==> src/rtl/mem_ctrl_pkg.sv <==
// Shared definitions for the data-memory access controller.
//   state_e           : controller FSM states (IDLE / BUSY / DONE)
//   DefTimeoutCycles  : default BUSY cycles without MemAck before an abort
//   DefErrData        : default ReadDataM value after a timed-out read
package mem_ctrl_pkg;

  typedef enum logic [1:0] {
    IDLE = 2'd0,
    BUSY = 2'd1,
    DONE = 2'd2
  } state_e;

  localparam int unsigned DefTimeoutCycles = 15;
  localparam logic [31:0] DefErrData       = 32'hDEADBEEF;

endpackage

==> src/rtl/mem_access_controller_if.sv <==
// Bus bundle between the MEM pipeline stage, the access controller and data memory.
//   Pipeline side : MemReadM, MemWriteM, ALUResultM, WriteDataM (in), StallM, FlushW,
//                   ReadDataM, MemErr (out)
//   Memory side   : MemReq, MemWe, MemAddr, MemWData (out), MemAck, MemRData (in)
// modport master : the controller; modport slave : pipeline + memory environment.
interface mem_access_controller_if;

  logic        MemReadM;
  logic        MemWriteM;
  logic [31:0] ALUResultM;
  logic [31:0] WriteDataM;
  logic        StallM;
  logic        FlushW;
  logic [31:0] ReadDataM;
  logic        MemErr;

  logic        MemReq;
  logic        MemWe;
  logic [31:0] MemAddr;
  logic [31:0] MemWData;
  logic        MemAck;
  logic [31:0] MemRData;

  modport master (
    input  MemReadM, MemWriteM, ALUResultM, WriteDataM, MemAck, MemRData,
    output StallM, FlushW, ReadDataM, MemErr, MemReq, MemWe, MemAddr, MemWData
  );

  modport slave (
    output MemReadM, MemWriteM, ALUResultM, WriteDataM, MemAck, MemRData,
    input  StallM, FlushW, ReadDataM, MemErr, MemReq, MemWe, MemAddr, MemWData
  );

endinterface

==> src/rtl/mem_timeout_counter.sv <==
// 8-bit BUSY-cycle counter used to abort memory accesses that are never acknowledged.
//   clk_i, rst_ni : clock, asynchronous active-low reset
//   clear_i       : restart the count (entry to BUSY)
//   enable_i      : one more BUSY cycle without MemAck
//   expired_o     : this enabled cycle is the Timeout-th one; the access must abort now
module mem_timeout_counter #(
  parameter int unsigned Timeout = 15
) (
  input  logic clk_i,
  input  logic rst_ni,
  input  logic clear_i,
  input  logic enable_i,
  output logic expired_o
);

  logic [7:0] cnt_q, cnt_d;

  always_comb begin
    cnt_d = cnt_q;
    if (clear_i) begin
      cnt_d = 8'd0;
    end else if (enable_i) begin
      cnt_d = cnt_q + 8'd1;
    end
  end

  always_ff @(posedge clk_i or negedge rst_ni) begin
    if (!rst_ni) begin
      cnt_q <= 8'd0;
    end else begin
      cnt_q <= cnt_d;
    end
  end

  // Fires in the cycle whose increment would make the count reach Timeout.
  assign expired_o = enable_i & (cnt_q == 8'(Timeout - 1));

endmodule

==> src/rtl/mem_access_controller.sv <==
// MEM-stage data-memory access controller. Stalls the pipeline while a load/store is
// outstanding, bubbles MEM/WB meanwhile, and registers load data for write-back.
//   Clk, Rst : clock, asynchronous active-low reset
//   bus_io   : mem_access_controller_if.master (pipeline and memory handshake)
// Optional feature: define MEM_TIMEOUT_EN to abort accesses after TIMEOUT_CYCLES BUSY
// cycles without MemAck (sticky MemErr, ERR_DATA returned for reads). Without it, BUSY
// waits forever and MemErr is tied to 0.
module mem_access_controller
  import mem_ctrl_pkg::*;
#(
  parameter int unsigned TIMEOUT_CYCLES = DefTimeoutCycles,
  parameter logic [31:0] ERR_DATA       = DefErrData
) (
  input logic                     Clk,
  input logic                     Rst,
  mem_access_controller_if.master bus_io
);

  state_e      state_q, state_d;
  logic [31:0] rdata_q, rdata_d;
  logic        access, is_read, mem_req, ack, timeout;

  assign access  = bus_io.MemReadM | bus_io.MemWriteM;
  // Read+write together is treated as a store.
  assign is_read = bus_io.MemReadM & ~bus_io.MemWriteM;
  // Gated by Rst so the request drops the instant reset asserts, even with Access held.
  assign mem_req = Rst & (((state_q == IDLE) & access) | (state_q == BUSY));
  assign ack     = mem_req & bus_io.MemAck;

`ifdef MEM_TIMEOUT_EN
  logic busy_entry, busy_wait, err_q, err_d;

  assign busy_entry = (state_q == IDLE) & access & ~bus_io.MemAck;
  assign busy_wait  = (state_q == BUSY) & ~bus_io.MemAck;

  mem_timeout_counter #(
    .Timeout(TIMEOUT_CYCLES)
  ) u_timeout (
    .clk_i    (Clk),
    .rst_ni   (Rst),
    .clear_i  (busy_entry),
    .enable_i (busy_wait),
    .expired_o(timeout)
  );

  assign err_d = err_q | timeout;

  always_ff @(posedge Clk or negedge Rst) begin
    if (!Rst) begin
      err_q <= 1'b0;
    end else begin
      err_q <= err_d;
    end
  end

  assign bus_io.MemErr = err_q;
`else
  assign timeout       = 1'b0;
  assign bus_io.MemErr = 1'b0;
`endif

  always_comb begin
    state_d = state_q;
    rdata_d = rdata_q;
    unique case (state_q)
      IDLE:    if (access) state_d = bus_io.MemAck ? DONE : BUSY;
      BUSY:    if (bus_io.MemAck || timeout) state_d = DONE;
      DONE:    state_d = IDLE;
      default: state_d = IDLE;
    endcase
    // timeout is only ever raised in BUSY without MemAck, so an ack always wins.
    if (ack && is_read) begin
      rdata_d = bus_io.MemRData;
    end else if (timeout && is_read) begin
      rdata_d = ERR_DATA;
    end
  end

  always_ff @(posedge Clk or negedge Rst) begin
    if (!Rst) begin
      state_q <= IDLE;
      rdata_q <= 32'd0;
    end else begin
      state_q <= state_d;
      rdata_q <= rdata_d;
    end
  end

  assign bus_io.MemReq    = mem_req;
  assign bus_io.MemWe     = bus_io.MemWriteM;
  assign bus_io.MemAddr   = bus_io.ALUResultM;
  assign bus_io.MemWData  = bus_io.WriteDataM;
  assign bus_io.StallM    = mem_req;
  assign bus_io.FlushW    = mem_req;
  assign bus_io.ReadDataM = rdata_q;

endmodule
==> src/flat_wrapper.sv <==
// flat-port wrapper written by rule: the top's interface ports become plain ports
module mem_access_controller_flat import mem_ctrl_pkg::*;
#(
  parameter int unsigned TIMEOUT_CYCLES = DefTimeoutCycles,
  parameter logic [31:0] ERR_DATA       = DefErrData
)
  (Clk, Rst, bus_io_MemReadM, bus_io_MemWriteM, bus_io_ALUResultM, bus_io_WriteDataM, bus_io_MemAck, bus_io_MemRData, bus_io_StallM, bus_io_FlushW, bus_io_ReadDataM, bus_io_MemErr, bus_io_MemReq, bus_io_MemWe, bus_io_MemAddr, bus_io_MemWData);
  mem_access_controller_if bus_io_i ();
  input logic Clk;
  input logic Rst;
  input wire logic [$bits(bus_io_i.MemReadM)-1:0] bus_io_MemReadM;
  input wire logic [$bits(bus_io_i.MemWriteM)-1:0] bus_io_MemWriteM;
  input wire logic [$bits(bus_io_i.ALUResultM)-1:0] bus_io_ALUResultM;
  input wire logic [$bits(bus_io_i.WriteDataM)-1:0] bus_io_WriteDataM;
  input wire logic [$bits(bus_io_i.MemAck)-1:0] bus_io_MemAck;
  input wire logic [$bits(bus_io_i.MemRData)-1:0] bus_io_MemRData;
  output wire logic [$bits(bus_io_i.StallM)-1:0] bus_io_StallM;
  output wire logic [$bits(bus_io_i.FlushW)-1:0] bus_io_FlushW;
  output wire logic [$bits(bus_io_i.ReadDataM)-1:0] bus_io_ReadDataM;
  output wire logic [$bits(bus_io_i.MemErr)-1:0] bus_io_MemErr;
  output wire logic [$bits(bus_io_i.MemReq)-1:0] bus_io_MemReq;
  output wire logic [$bits(bus_io_i.MemWe)-1:0] bus_io_MemWe;
  output wire logic [$bits(bus_io_i.MemAddr)-1:0] bus_io_MemAddr;
  output wire logic [$bits(bus_io_i.MemWData)-1:0] bus_io_MemWData;
  assign bus_io_i.MemReadM = bus_io_MemReadM;
  assign bus_io_i.MemWriteM = bus_io_MemWriteM;
  assign bus_io_i.ALUResultM = bus_io_ALUResultM;
  assign bus_io_i.WriteDataM = bus_io_WriteDataM;
  assign bus_io_i.MemAck = bus_io_MemAck;
  assign bus_io_i.MemRData = bus_io_MemRData;
  assign bus_io_StallM = bus_io_i.StallM;
  assign bus_io_FlushW = bus_io_i.FlushW;
  assign bus_io_ReadDataM = bus_io_i.ReadDataM;
  assign bus_io_MemErr = bus_io_i.MemErr;
  assign bus_io_MemReq = bus_io_i.MemReq;
  assign bus_io_MemWe = bus_io_i.MemWe;
  assign bus_io_MemAddr = bus_io_i.MemAddr;
  assign bus_io_MemWData = bus_io_i.MemWData;
  mem_access_controller #(.TIMEOUT_CYCLES(TIMEOUT_CYCLES), .ERR_DATA(ERR_DATA)) u_core (.Clk(Clk), .Rst(Rst), .bus_io(bus_io_i));
endmodule
==> config.mk <==
export PLATFORM = ihp-sg13g2
export DESIGN_NAME = mem_access_controller_flat
export DESIGN_NICKNAME = d
export VERILOG_FILES = /design/src/rtl/mem_ctrl_pkg.sv /design/src/rtl/mem_access_controller_if.sv /design/src/rtl/mem_timeout_counter.sv /design/src/rtl/mem_access_controller.sv /design/src/flat_wrapper.sv
export SDC_FILE = /design/constraint.sdc
export NUM_CORES = 1
export LEC_CHECK = 0
export BUFFER_PORTS_ARGS = -buffer_cell sg13g2_buf_4
export CAP_MARGIN = 30
export CORE_MARGIN = 22
export CORE_UTILIZATION = 36
export DETAILED_ROUTE_END_ITERATION = 7
export GPL_ROUTABILITY_DRIVEN = 0
export PLACE_DENSITY = 0.81
export SYNTH_ARGS = -nofsm -noshare
export SYNTH_HDL_FRONTEND = slang
export SYNTH_SLANG_ARGS = --single-unit
export TNS_END_PERCENT = 1
==> constraint.sdc <==
create_clock -name Clk -period 1.11 [get_ports Clk]
set_input_delay 0.0555 -clock Clk [delete_from_list [all_inputs] [get_ports Clk]]
set_output_delay 0.0555 -clock Clk [all_outputs]
set_load 0.005 [all_outputs]
==> results of run 1 <==
[cells in the mapped netlist (all sizes together)]
cell and number:
buf 71, nor3 4, dfrbpq 34, mux2 32
tielo 1, nand2b 1, inv 2, nor4 1
[state kept, by name, summed over array words and instances, names as in the netlist]
name	count
u_core.bus_io.ReadDataM	32
u_core.state_q	2
[power by group through the flow]
stage | registers [mW] | logic (mW) | clock network, mW
4_1_cts | 2.14 | 0.673 | 0.631
5_1_grt | 2.16 | 0.708 | 0.677
3_5_place_dp | 2.16 | 0.669 | 0
3_3_place_gp | 2.15 | 0.656 | 0
2_1_floorplan | 2.14 | 0.230 | 0
6_report | 2.14 | 0.656 | 0.612
[metrics by stage]
| stage | utilization [%] | std cells |
|---|---|---|
| detailed placement | 44.7 | 158 |
| finish | 47.2 | 176 |
| global placement | 44.7 | 158 |
| global route | 47.2 | 176 |
| CTS | 47.0 | 174 |
| floorplan | - | 146 |
[cell families (layout without fill, tap and decap cells)]
family	after synthesis	count (layout)
buffers and inverters	73	103
muxes	32	32
and+or+nand+nor	6	6
DFF	34	34
other	1	1
[what timing repair did]
item / in CTS / in global routing
setup buffers: 0 / 2
setup endpoints to repair: 0 / 29
hold buffers: 1 / 0
endpoints found under the hold margin: 1 / 0
[cell type report]
| cell class | instances | share of cell area [%] |
|---|---|---|
| Sequential cell | 34 | 45.4 |
| Timing Repair Buffer | 86 | 31.8 |
| Multi-Input combinational cell | 38 | 17.8 |
| Clock buffer | 9 | 3.56 |
| Clock inverter | 6 | 0.891 |
| Inverter | 2 | 0.347 |
| Tie cell | 1 | 0.198 |
[layer usage]
layer / wire length (µm) / part of all wire, %
Metal2: 3110 / 52
Metal3: 2850 / 47
Metal4: 64 / 1.1
Metal5: 0 / 0
[worst reg2reg max path: stages (launching register included)]
cell and delay (ps):
dfrbpq_1 210, nor4_2 140, buf_2 130, buf_2 150
mux2_2 200
[worst paths after layout]
path	start	to	slack (ps)
worst max register to register	u_core.state_q[1]	u_core.bus_io.ReadDataM[13]	160
worst min register to register	u_core.state_q[1]	u_core.state_q[0]	310
min in group asynchronous	Rst	u_core.bus_io.ReadDataM[2]	210
max in group asynchronous	Rst	u_core.bus_io.ReadDataM[22]	600
worst min-delay path	bus_io_MemRData[19]	u_core.bus_io.ReadDataM[19]	20
worst max-delay path	bus_io_MemAck	u_core.bus_io.ReadDataM[13]	110
==> flow_metrics.tcl, run 1 <==
set metrics [dict create \
    outcome "complete, no violations" \
    groute.usage.overall_pct 4.78 \
    critPathSlowestCell "dlygate4sd3_1" \
    fp-row-count 23 \
    drt-pass1-iter-count 4 \
    cts-buffers-inserted 9 \
    finalMaxSlewViolations 0 \
    maxSlewHeadroom_pct 89.8 \
    setup_viol 0 \
    power_frac_seq_pct 62.7 \
    max_slew.worst_pin.slew_ps 256 \
    start_kind "input port" \
    portBuffers 72 \
    clkPwrFrac_pct 18.0 \
    ios 202 \
    finalPower_mw 3.40 \
    worstSetupEndpointType "flip-flop" \
    grt_overflow 0 \
    arrival_ps 1110 \
    clock.fmax_ghz 0.999 \
    wl_mm 6.02 \
    path_depth 7 \
    path_class "input port to flip-flop" \
    period_minus_slack_ps 1000 \
    cpPeakStageDelay_ps 360 \
    antenna_found_initial 0 \
    dp_hpwl_mm 5.07 \
    final.setup.tns_ps 0 \
    area_growth_pct 26.3 \
    whs_ps 21.0 \
    reg2reg_depth 4 \
    crit_fanout 7 \
    muxShareOfSynthArea_pct 20.1 \
    peakVddDrop_mv 4.02 \
    ys_seq_area_share_pct 57.4 \
    grt_max_degree 9 \
    synth_compound_area_share_pct 0 \
    internal_power_mw 2.82 \
    max-cap-violations 0 \
    fin_crit_sh_pct 90.1 \
    combPwrFrac_pct 19.3 \
    post_cts_resized 0 \
    finalNetCount 273 \
    clk_latency_ps 220 \
    synthTopCellsByArea "dfrbpq_1 57%, mux2_1 19%, buf_1 17%" \
    cpMostUsedCell "buf_2" \
    metal3_usage_pct 7.96 \
    path_cells "dlygate4sd3_1 > buf_4 > inv_2 > nor4_2 > buf_2 > buf_2 > mux2_2" \
    synth_comb_area_leader "multiplexers" \
    min_path_cells 2 \
    initial_core_util_pct 37.4 \
    vias 972 \
    netlist_area_um2 2900 \
    drv_fanout 0 \
    clk_pin_slew_ps 40 \
    cts_root_buf "buf_4" \
    fin_ws_ps 109 \
    multi_input_comb_area_um2 651 \
    ff_latch_area_um2 1670 \
    drtIter0Drc 36 \
    fp.dieH_um 134 \
    synth-xor-area-share_pct 0 \
    leakagePower_nw 288 \
    wl_per_cell_um 34.2 \
    synthesis.nets 247 \
    synth_top_area_cell "dfrbpq_1" \
    final_cell_mix "81 x buf_4, 34 x dfrbpq_1, 30 x mux2_1" \
    synth.distinct_cells 11 \
    viasPerCell 5.52 \
    fin_worst_skew_ps 5.47 \
    yosys_register_bits 34 \
    fill_cells 446 \
    clock_sinks 34 \
    metal4_usage_pct 0.266 \
    postLayoutCellArea_um2 3670 \
    netlist_instances 146 \
    power_density_nw_per_um2 929 \
    ant_nets 0 \
    final_common_cell "buf_4" \
    yosysTopAreaCellShare_pct 57.4 \
    cts_tree "done" \
    clockBufferDepth 2 \
    metal2_usage_pct 11.3 \
    taps 0 \
    timing.critical_path.buf_inv 5 \
    hold_viol_final 0 \
    post_dp_cell_area_um2 3470 \
    grt_pass1_vias 1127 \
    post-place-ws_ps 117 \
    drc_errors 0 \
    rsz0062_at_grt "no" \
    hold_path.class "input port to flip-flop" \
    core_um2 7760 \
    crit_required_ps 1220 \
    power.switching_uw 578 \
    path_delay_family "buffers and inverters" \
    n_antenna_cell 0 \
    avgSynthCellArea_um2 19.9 \
    grt_pass1_wl_mm 8.78 \
    dieArea_um2 17900 \
    drive_above_1_share_pct 51.1 \
    p_sw_share_pct 17.0 \
    htreeDepth 3 \
    synth_simple_gate_area_share_pct 2.31 \
    grt_busiest_layer "Metal2" \
    yosys_warnings 1 \
    die_x_um 134 \
]
No activity file was read; power rests on OpenSTA's default activity.
==> run 2: changes to the inputs <==
- ABC_AREA: not set -> 1
- CAP_MARGIN: 30 -> not set
- CORE_UTILIZATION: 36 -> 37
- TNS_END_PERCENT: 1 -> 50
==> run 2 against run 1 <==
  * Design area increased by 9.1%
  * Area after synthesis grew 5.9%
  * Synthesized cell count increased by 49%
  * Non-clock buffer count rose by 14
  * Clock skew fell by 1.3 ps
  * Die area is 2.1% higher
  * Sequential power shrank 2%
  * Sequential share of layout area is 3.8 points lower
  * Register-to-register slack lost 30 ps
  * Final cell count rose by 45%
  * Power fell by 3.1%
  * Flip-flop and latch count is the same
  * Critical path type unchanged
  * Largest cell class unchanged
==> flow_metrics.tcl, run 2 <==
set metrics [dict create \
    outcome "complete, no violations" \
    path_cells "dlygate4sd3_1 > buf_4 > nand2_1 > inv_1 > buf_4 > buf_1 > nand3_1 > nand2_1" \
    cpPeakStageDelay_ps 350 \
    grt_pass1_vias 1446 \
    dp_hpwl_mm 5.85 \
    ys_seq_area_share_pct 54.2 \
    rsz0062_at_grt "no" \
    grt_pass1_wl_mm 10.2 \
    fin_ws_ps 96.5 \
    ys.flop_type "dfrbpq_1" \
    synthTopCellsByArea "dfrbpq_1 54%, buf_1 18%, nand2_1 15%" \
    dieArea_um2 18300 \
    final_util_pct 50.7 \
    clk_latency_ps 220 \
    worstSetupEndpointType "flip-flop" \
    yosys_warnings 1 \
    critPathSlowestCell "dlygate4sd3_1" \
    clock_sinks 34 \
    viasPerCell 5.23 \
    netlist_area_um2 3070 \
    leakagePower_nw 274 \
    final_cell_mix "82 x buf_4, 65 x nand2_1, 34 x dfrbpq_1" \
    drive_above_1_share_pct 32.8 \
    layout.cells.non_filler 256 \
    peakVddDrop_mv 4.39 \
    yosysTopAreaCellShare_pct 54.2 \
    fin_worst_skew_ps 4.13 \
    groute.usage.overall_pct 5.31 \
    ant_nets 0 \
    ios 202 \
    grt_max_degree 9 \
    wl_mm 7.03 \
    avgSynthCellArea_um2 14.1 \
    max_slew.worst_pin.slew_ps 228 \
    antenna_found_initial 0 \
    final.setup.tns_ps 0 \
    post-place-ws_ps 153 \
    grt_overflow 0 \
    yosys_register_bits 34 \
    die_x_um 135 \
    post_dp_cell_area_um2 3710 \
    netlist_instances 218 \
    wl_per_cell_um 27.4 \
    fin_crit_sh_pct 91.3 \
    setup_viol 0 \
    largest_register_ffs 32 \
    clockBufferDepth 2 \
    path_class "input port to flip-flop" \
    taps 0 \
    maxSlewHeadroom_pct 90.9 \
    start_kind "input port" \
    fp.dieH_um 135 \
    cts-buffers-inserted 9 \
    drv_fanout 0 \
    drc_errors 0 \
    portBuffers 72 \
    ys_top_cells_by_count "77 x buf_1, 65 x nand2_1, 34 x dfrbpq_1" \
    final_common_cell "buf_4" \
    finalMaxSlewViolations 0 \
    crit_fanout 8 \
    drt-pass1-iter-count 4 \
    power_density_nw_per_um2 825 \
    cts_root_buf "buf_4" \
    hold_path.class "input port to flip-flop" \
    clk_pin_slew_ps 40 \
    postLayoutCellArea_um2 4000 \
    hold_viol_final 0 \
    finalNetCount 353 \
    fp-row-count 23 \
    yosysMostFrequentCell "buf_1" \
    synth_top_area_cell "dfrbpq_1" \
    dp.cells 234 \
    period_minus_slack_ps 1010 \
    max-cap-violations 0 \
    arrival_ps 1110 \
    synth.distinct_cells 9 \
    cts_setup_buffers 0 \
    clock.fmax_ghz 0.987 \
    area_growth_pct 30.0 \
    htreeDepth 3 \
    vias 1339 \
    synthesis.nets 319 \
    initial_core_util_pct 39.0 \
    n_antenna_cell 0 \
    core_um2 7890 \
    drtIter0Drc 50 \
    cts_tree "done" \
    crit_required_ps 1210 \
]
run 2: power breakdown:
group	switching [mW]	total, mW	internal [mW]
registers	0.0974	2.09	1.99
clock network	0.290	0.602	0.313
logic	0.218	0.606	0.388
total	0.605	3.30	2.69
run 2: worst max-delay path, delay by kind of cell:
kind	cells	cell delay, ps
buffers and inverters	5	850
AND/OR/NAND/NOR	3	200
run 2: worst paths after layout:
check                                                  from                          end  slack, ps  cells past startpoint
worst max-delay path                          bus_io_MemAck   u_core.bus_io.ReadDataM[1]        100                      8
min in group asynchronous                               Rst   u_core.bus_io.ReadDataM[9]         50                      1
worst max register to register            u_core.state_q[1]  u_core.bus_io.ReadDataM[22]        130                      5
max in group asynchronous                               Rst  u_core.bus_io.ReadDataM[30]        450                      4
worst min-delay path                    bus_io_MemRData[13]  u_core.bus_io.ReadDataM[13]          4                      3
worst min register to register  u_core.bus_io.ReadDataM[26]  u_core.bus_io.ReadDataM[26]        290                      2
run 2: layout make-up:
class,count,area [µm²]
clock buffers,9,131
tie cells,1,7.26
fillers,454,3890
multi-input cells,103,826
flip-flops and latches,34,1670
clock inverters,6,32.7
repair buffers,100,1320
inverters,3,16.3
run 2: repair_timing:
action	in CTS	in global routing
hold buffers	4	3
gates resized for setup	0	1
hold endpoints to repair	5	3
setup endpoints to repair	0	1
run 2: kinds of logic (layout without fill, tap and decap cells):
group | Yosys count | in the layout | synth area share [%]
buffers and inverters | 80 | 118 | 18.7
other | 1 | 1 | 0.236
AND/OR/NAND/NOR | 103 | 103 | 26.9
flip-flops | 34 | 34 | 54.2
run 2: metrics by stage:
stage | hold slack, ps | power (mW)
3_3_place_gp | 111 | 2.70
4_1_cts | 0.319 | 3.32
6_report | 3.90 | 3.30
2_1_floorplan | 114 | 2.28
5_1_grt | 0.126 | 3.44
3_5_place_dp | 111 | 2.71
run 2: layer usage:
metal   GRT usage (%)  wire length (µm)  part of all wire [%]
Metal2           12.6              3540                    50
Metal3           8.28              3230                    46
Metal4           1.05               262                   3.7
Metal5              0                 0                     0
==> run 3: changes to the inputs <==
- CORE_ASPECT_RATIO: not set -> 0.9
==> run 3 against run 2 <==
  * Clock-buffer cell count did not move
  * Clock power rose by 2%
  * Routed wire length rose by 4.6%
  * Final cell count rose by 9.8%
  * Combinational power rose by 11%
  * Non-clock buffer count rose by 25
  * Via count rose by 13%
  * Design area rose by 9.7%
  * Clock skew rose by 0.89 ps
  * First-iteration DRC count rose by 62%
  * Power rose by 2.3%
==> flow_metrics.tcl, run 3 (synthesis results as in run 2) <==
set metrics [dict create \
    outcome "complete, no violations" \
    final_common_cell "buf_4" \
    hold_path.class "input port to flip-flop" \
    grt_max_degree 9 \
    leakagePower_nw 263 \
    fin_ws_ps 85.4 \
    ant_nets 0 \
    taps 0 \
    die_x_um 140 \
    drc_errors 0 \
    fill_cells 425 \
    power_density_nw_per_um2 770 \
    drv_fanout 0 \
    finalMaxSlewViolations 0 \
    worstSetupEndpointType "flip-flop" \
    hold_viol_final 0 \
    portBuffers 72 \
    final_cell_mix "81 x buf_4, 65 x nand2_1, 34 x dfrbpq_1" \
    max_slew.worst_pin.slew_ps 229 \
    viasPerCell 5.40 \
    drive_above_1_share_pct 30.2 \
    peakVddDrop_mv 18.2 \
    rsz0062_at_grt "no" \
    timing.rr.end "u_core.bus_io.ReadDataM[3]" \
    cts-buffers-inserted 9 \
    min_path_cells 3 \
    final_util_pct 55.2 \
    reg2reg_setup_slack_ps 160 \
    crit_required_ps 1220 \
    min_to "u_core.bus_io.ReadDataM[25]" \
    largest_register_ffs 32 \
    groute.usage.overall_pct 5.59 \
    fp-row-count 22 \
    ios 202 \
    initial_core_util_pct 38.7 \
    max-cap-violations 0 \
    dieArea_um2 18300 \
    grt_overflow 0 \
    hold_start "bus_io_MemRData[25]" \
    crit_fanout 8 \
    wl_mm 7.35 \
    vias 1518 \
    start_kind "input port" \
    path_class "input port to flip-flop" \
    core_um2 7940 \
    area_growth_pct 42.6 \
    arrival_ps 1140 \
    grt_pass1_vias 1529 \
    setup_viol 0 \
    clk_latency_ps 230 \
    drtIter0Drc 81 \
    clock.fmax_ghz 0.976 \
    period_minus_slack_ps 1020 \
    drt-pass1-iter-count 4 \
    finalNetCount 378 \
    reg2reg_depth 5 \
    antenna_found_initial 0 \
    clockBufferDepth 2 \
    rr_startpoint "u_core.state_q[1]" \
    fin_worst_skew_ps 5.02 \
    wl_per_cell_um 26.2 \
    cts_setup_buffers 0 \
    post-place-ws_ps 170 \
    grt_pass1_wl_mm 10.8 \
    fp.dieH_um 130 \
    fin_crit_sh_pct 92.3 \
    clock_sinks 34 \
    htreeDepth 3 \
    layout.cells.non_filler 281 \
    maxSlewHeadroom_pct 90.8 \
    cts_root_buf "buf_4" \
    finalPower_mw 3.37 \
    n_antenna_cell 0 \
    cts_tree "done" \
    clk_pin_slew_ps 40 \
    dp.cells 236 \
    final.setup.tns_ps 0 \
    dp_hpwl_mm 5.75 \
]
[run 3: cell count changes in the layout (fill, tap and decap cells not counted), sizes merged]
cell,previous run,this run
dlygate4sd3,7,30
buf,102,104
[run 3: where the power goes]
group          internal [mW]  total [mW]  switching (mW)
Sequential              1.99        2.09          0.0937
Clock                  0.313       0.615           0.303
Combinational          0.432       0.672           0.240
Total                   2.74        3.37           0.636
[run 3: metrics by stage]
| step | hold slack, ps | cell area (µm²) |
|---|---|---|
| after floorplan | 114 | 3070 |
| after global placement | 111 | 3730 |
| after detailed placement | 111 | 3730 |
| after CTS | 0.693 | 4280 |
| after global routing | 4.04 | 4380 |
| final | 1.18 | 4380 |
[run 3: cell type report]
type                            instances  area [µm²]  area share, %
Tie cell                                1        7.26          0.166
Sequential cell                        34        1670           38.0
Multi-Input combinational cell        103         826           18.8
Clock buffer                            9         131           2.98
Inverter                                3        16.3          0.373
Timing Repair Buffer                  125        1710           38.9
Clock inverter                          6        32.7          0.745
[run 3: repair_timing]
item	in CTS	in global routing
endpoints found under the hold margin	25	6
resized for setup	0	1
hold buffers	24	6
setup endpoints to repair	0	1
[run 3: layer usage]
metal | GRT usage (%) | vias to the layer above | wire [µm]
Metal1 | - | 768 | -
Metal3 | 8.64 | 69 | 3280
Metal5 | 0 | - | 0
Metal2 | 13.7 | 681 | 3710
Metal4 | 0.631 | 0 | 356
[run 3: worst max path at each step]
stage / from / end / slack [ps] / cells past startpoint
after floorplan: u_core.state_q[1] / u_core.bus_io.ReadDataM[0] / 340 / 5
after global placement: u_core.state_q[1] / u_core.bus_io.ReadDataM[4] / 220 / 5
after detailed placement: u_core.state_q[1] / u_core.bus_io.ReadDataM[6] / 170 / 5
after CTS: bus_io_MemAck / u_core.bus_io.ReadDataM[10] / 60 / 8
after global routing: bus_io_MemAck / u_core.bus_io.ReadDataM[30] / 20 / 8
final: bus_io_MemAck / u_core.bus_io.ReadDataM[10] / 90 / 8
[run 3: critical path, cell delays in order]
cell and delay (ps):
dlygate4sd3_1 350, buf_4 100, nand2_1 50, inv_1 130, nand2_2 140, buf_1 180, nand2_1 70, nand2_1 50
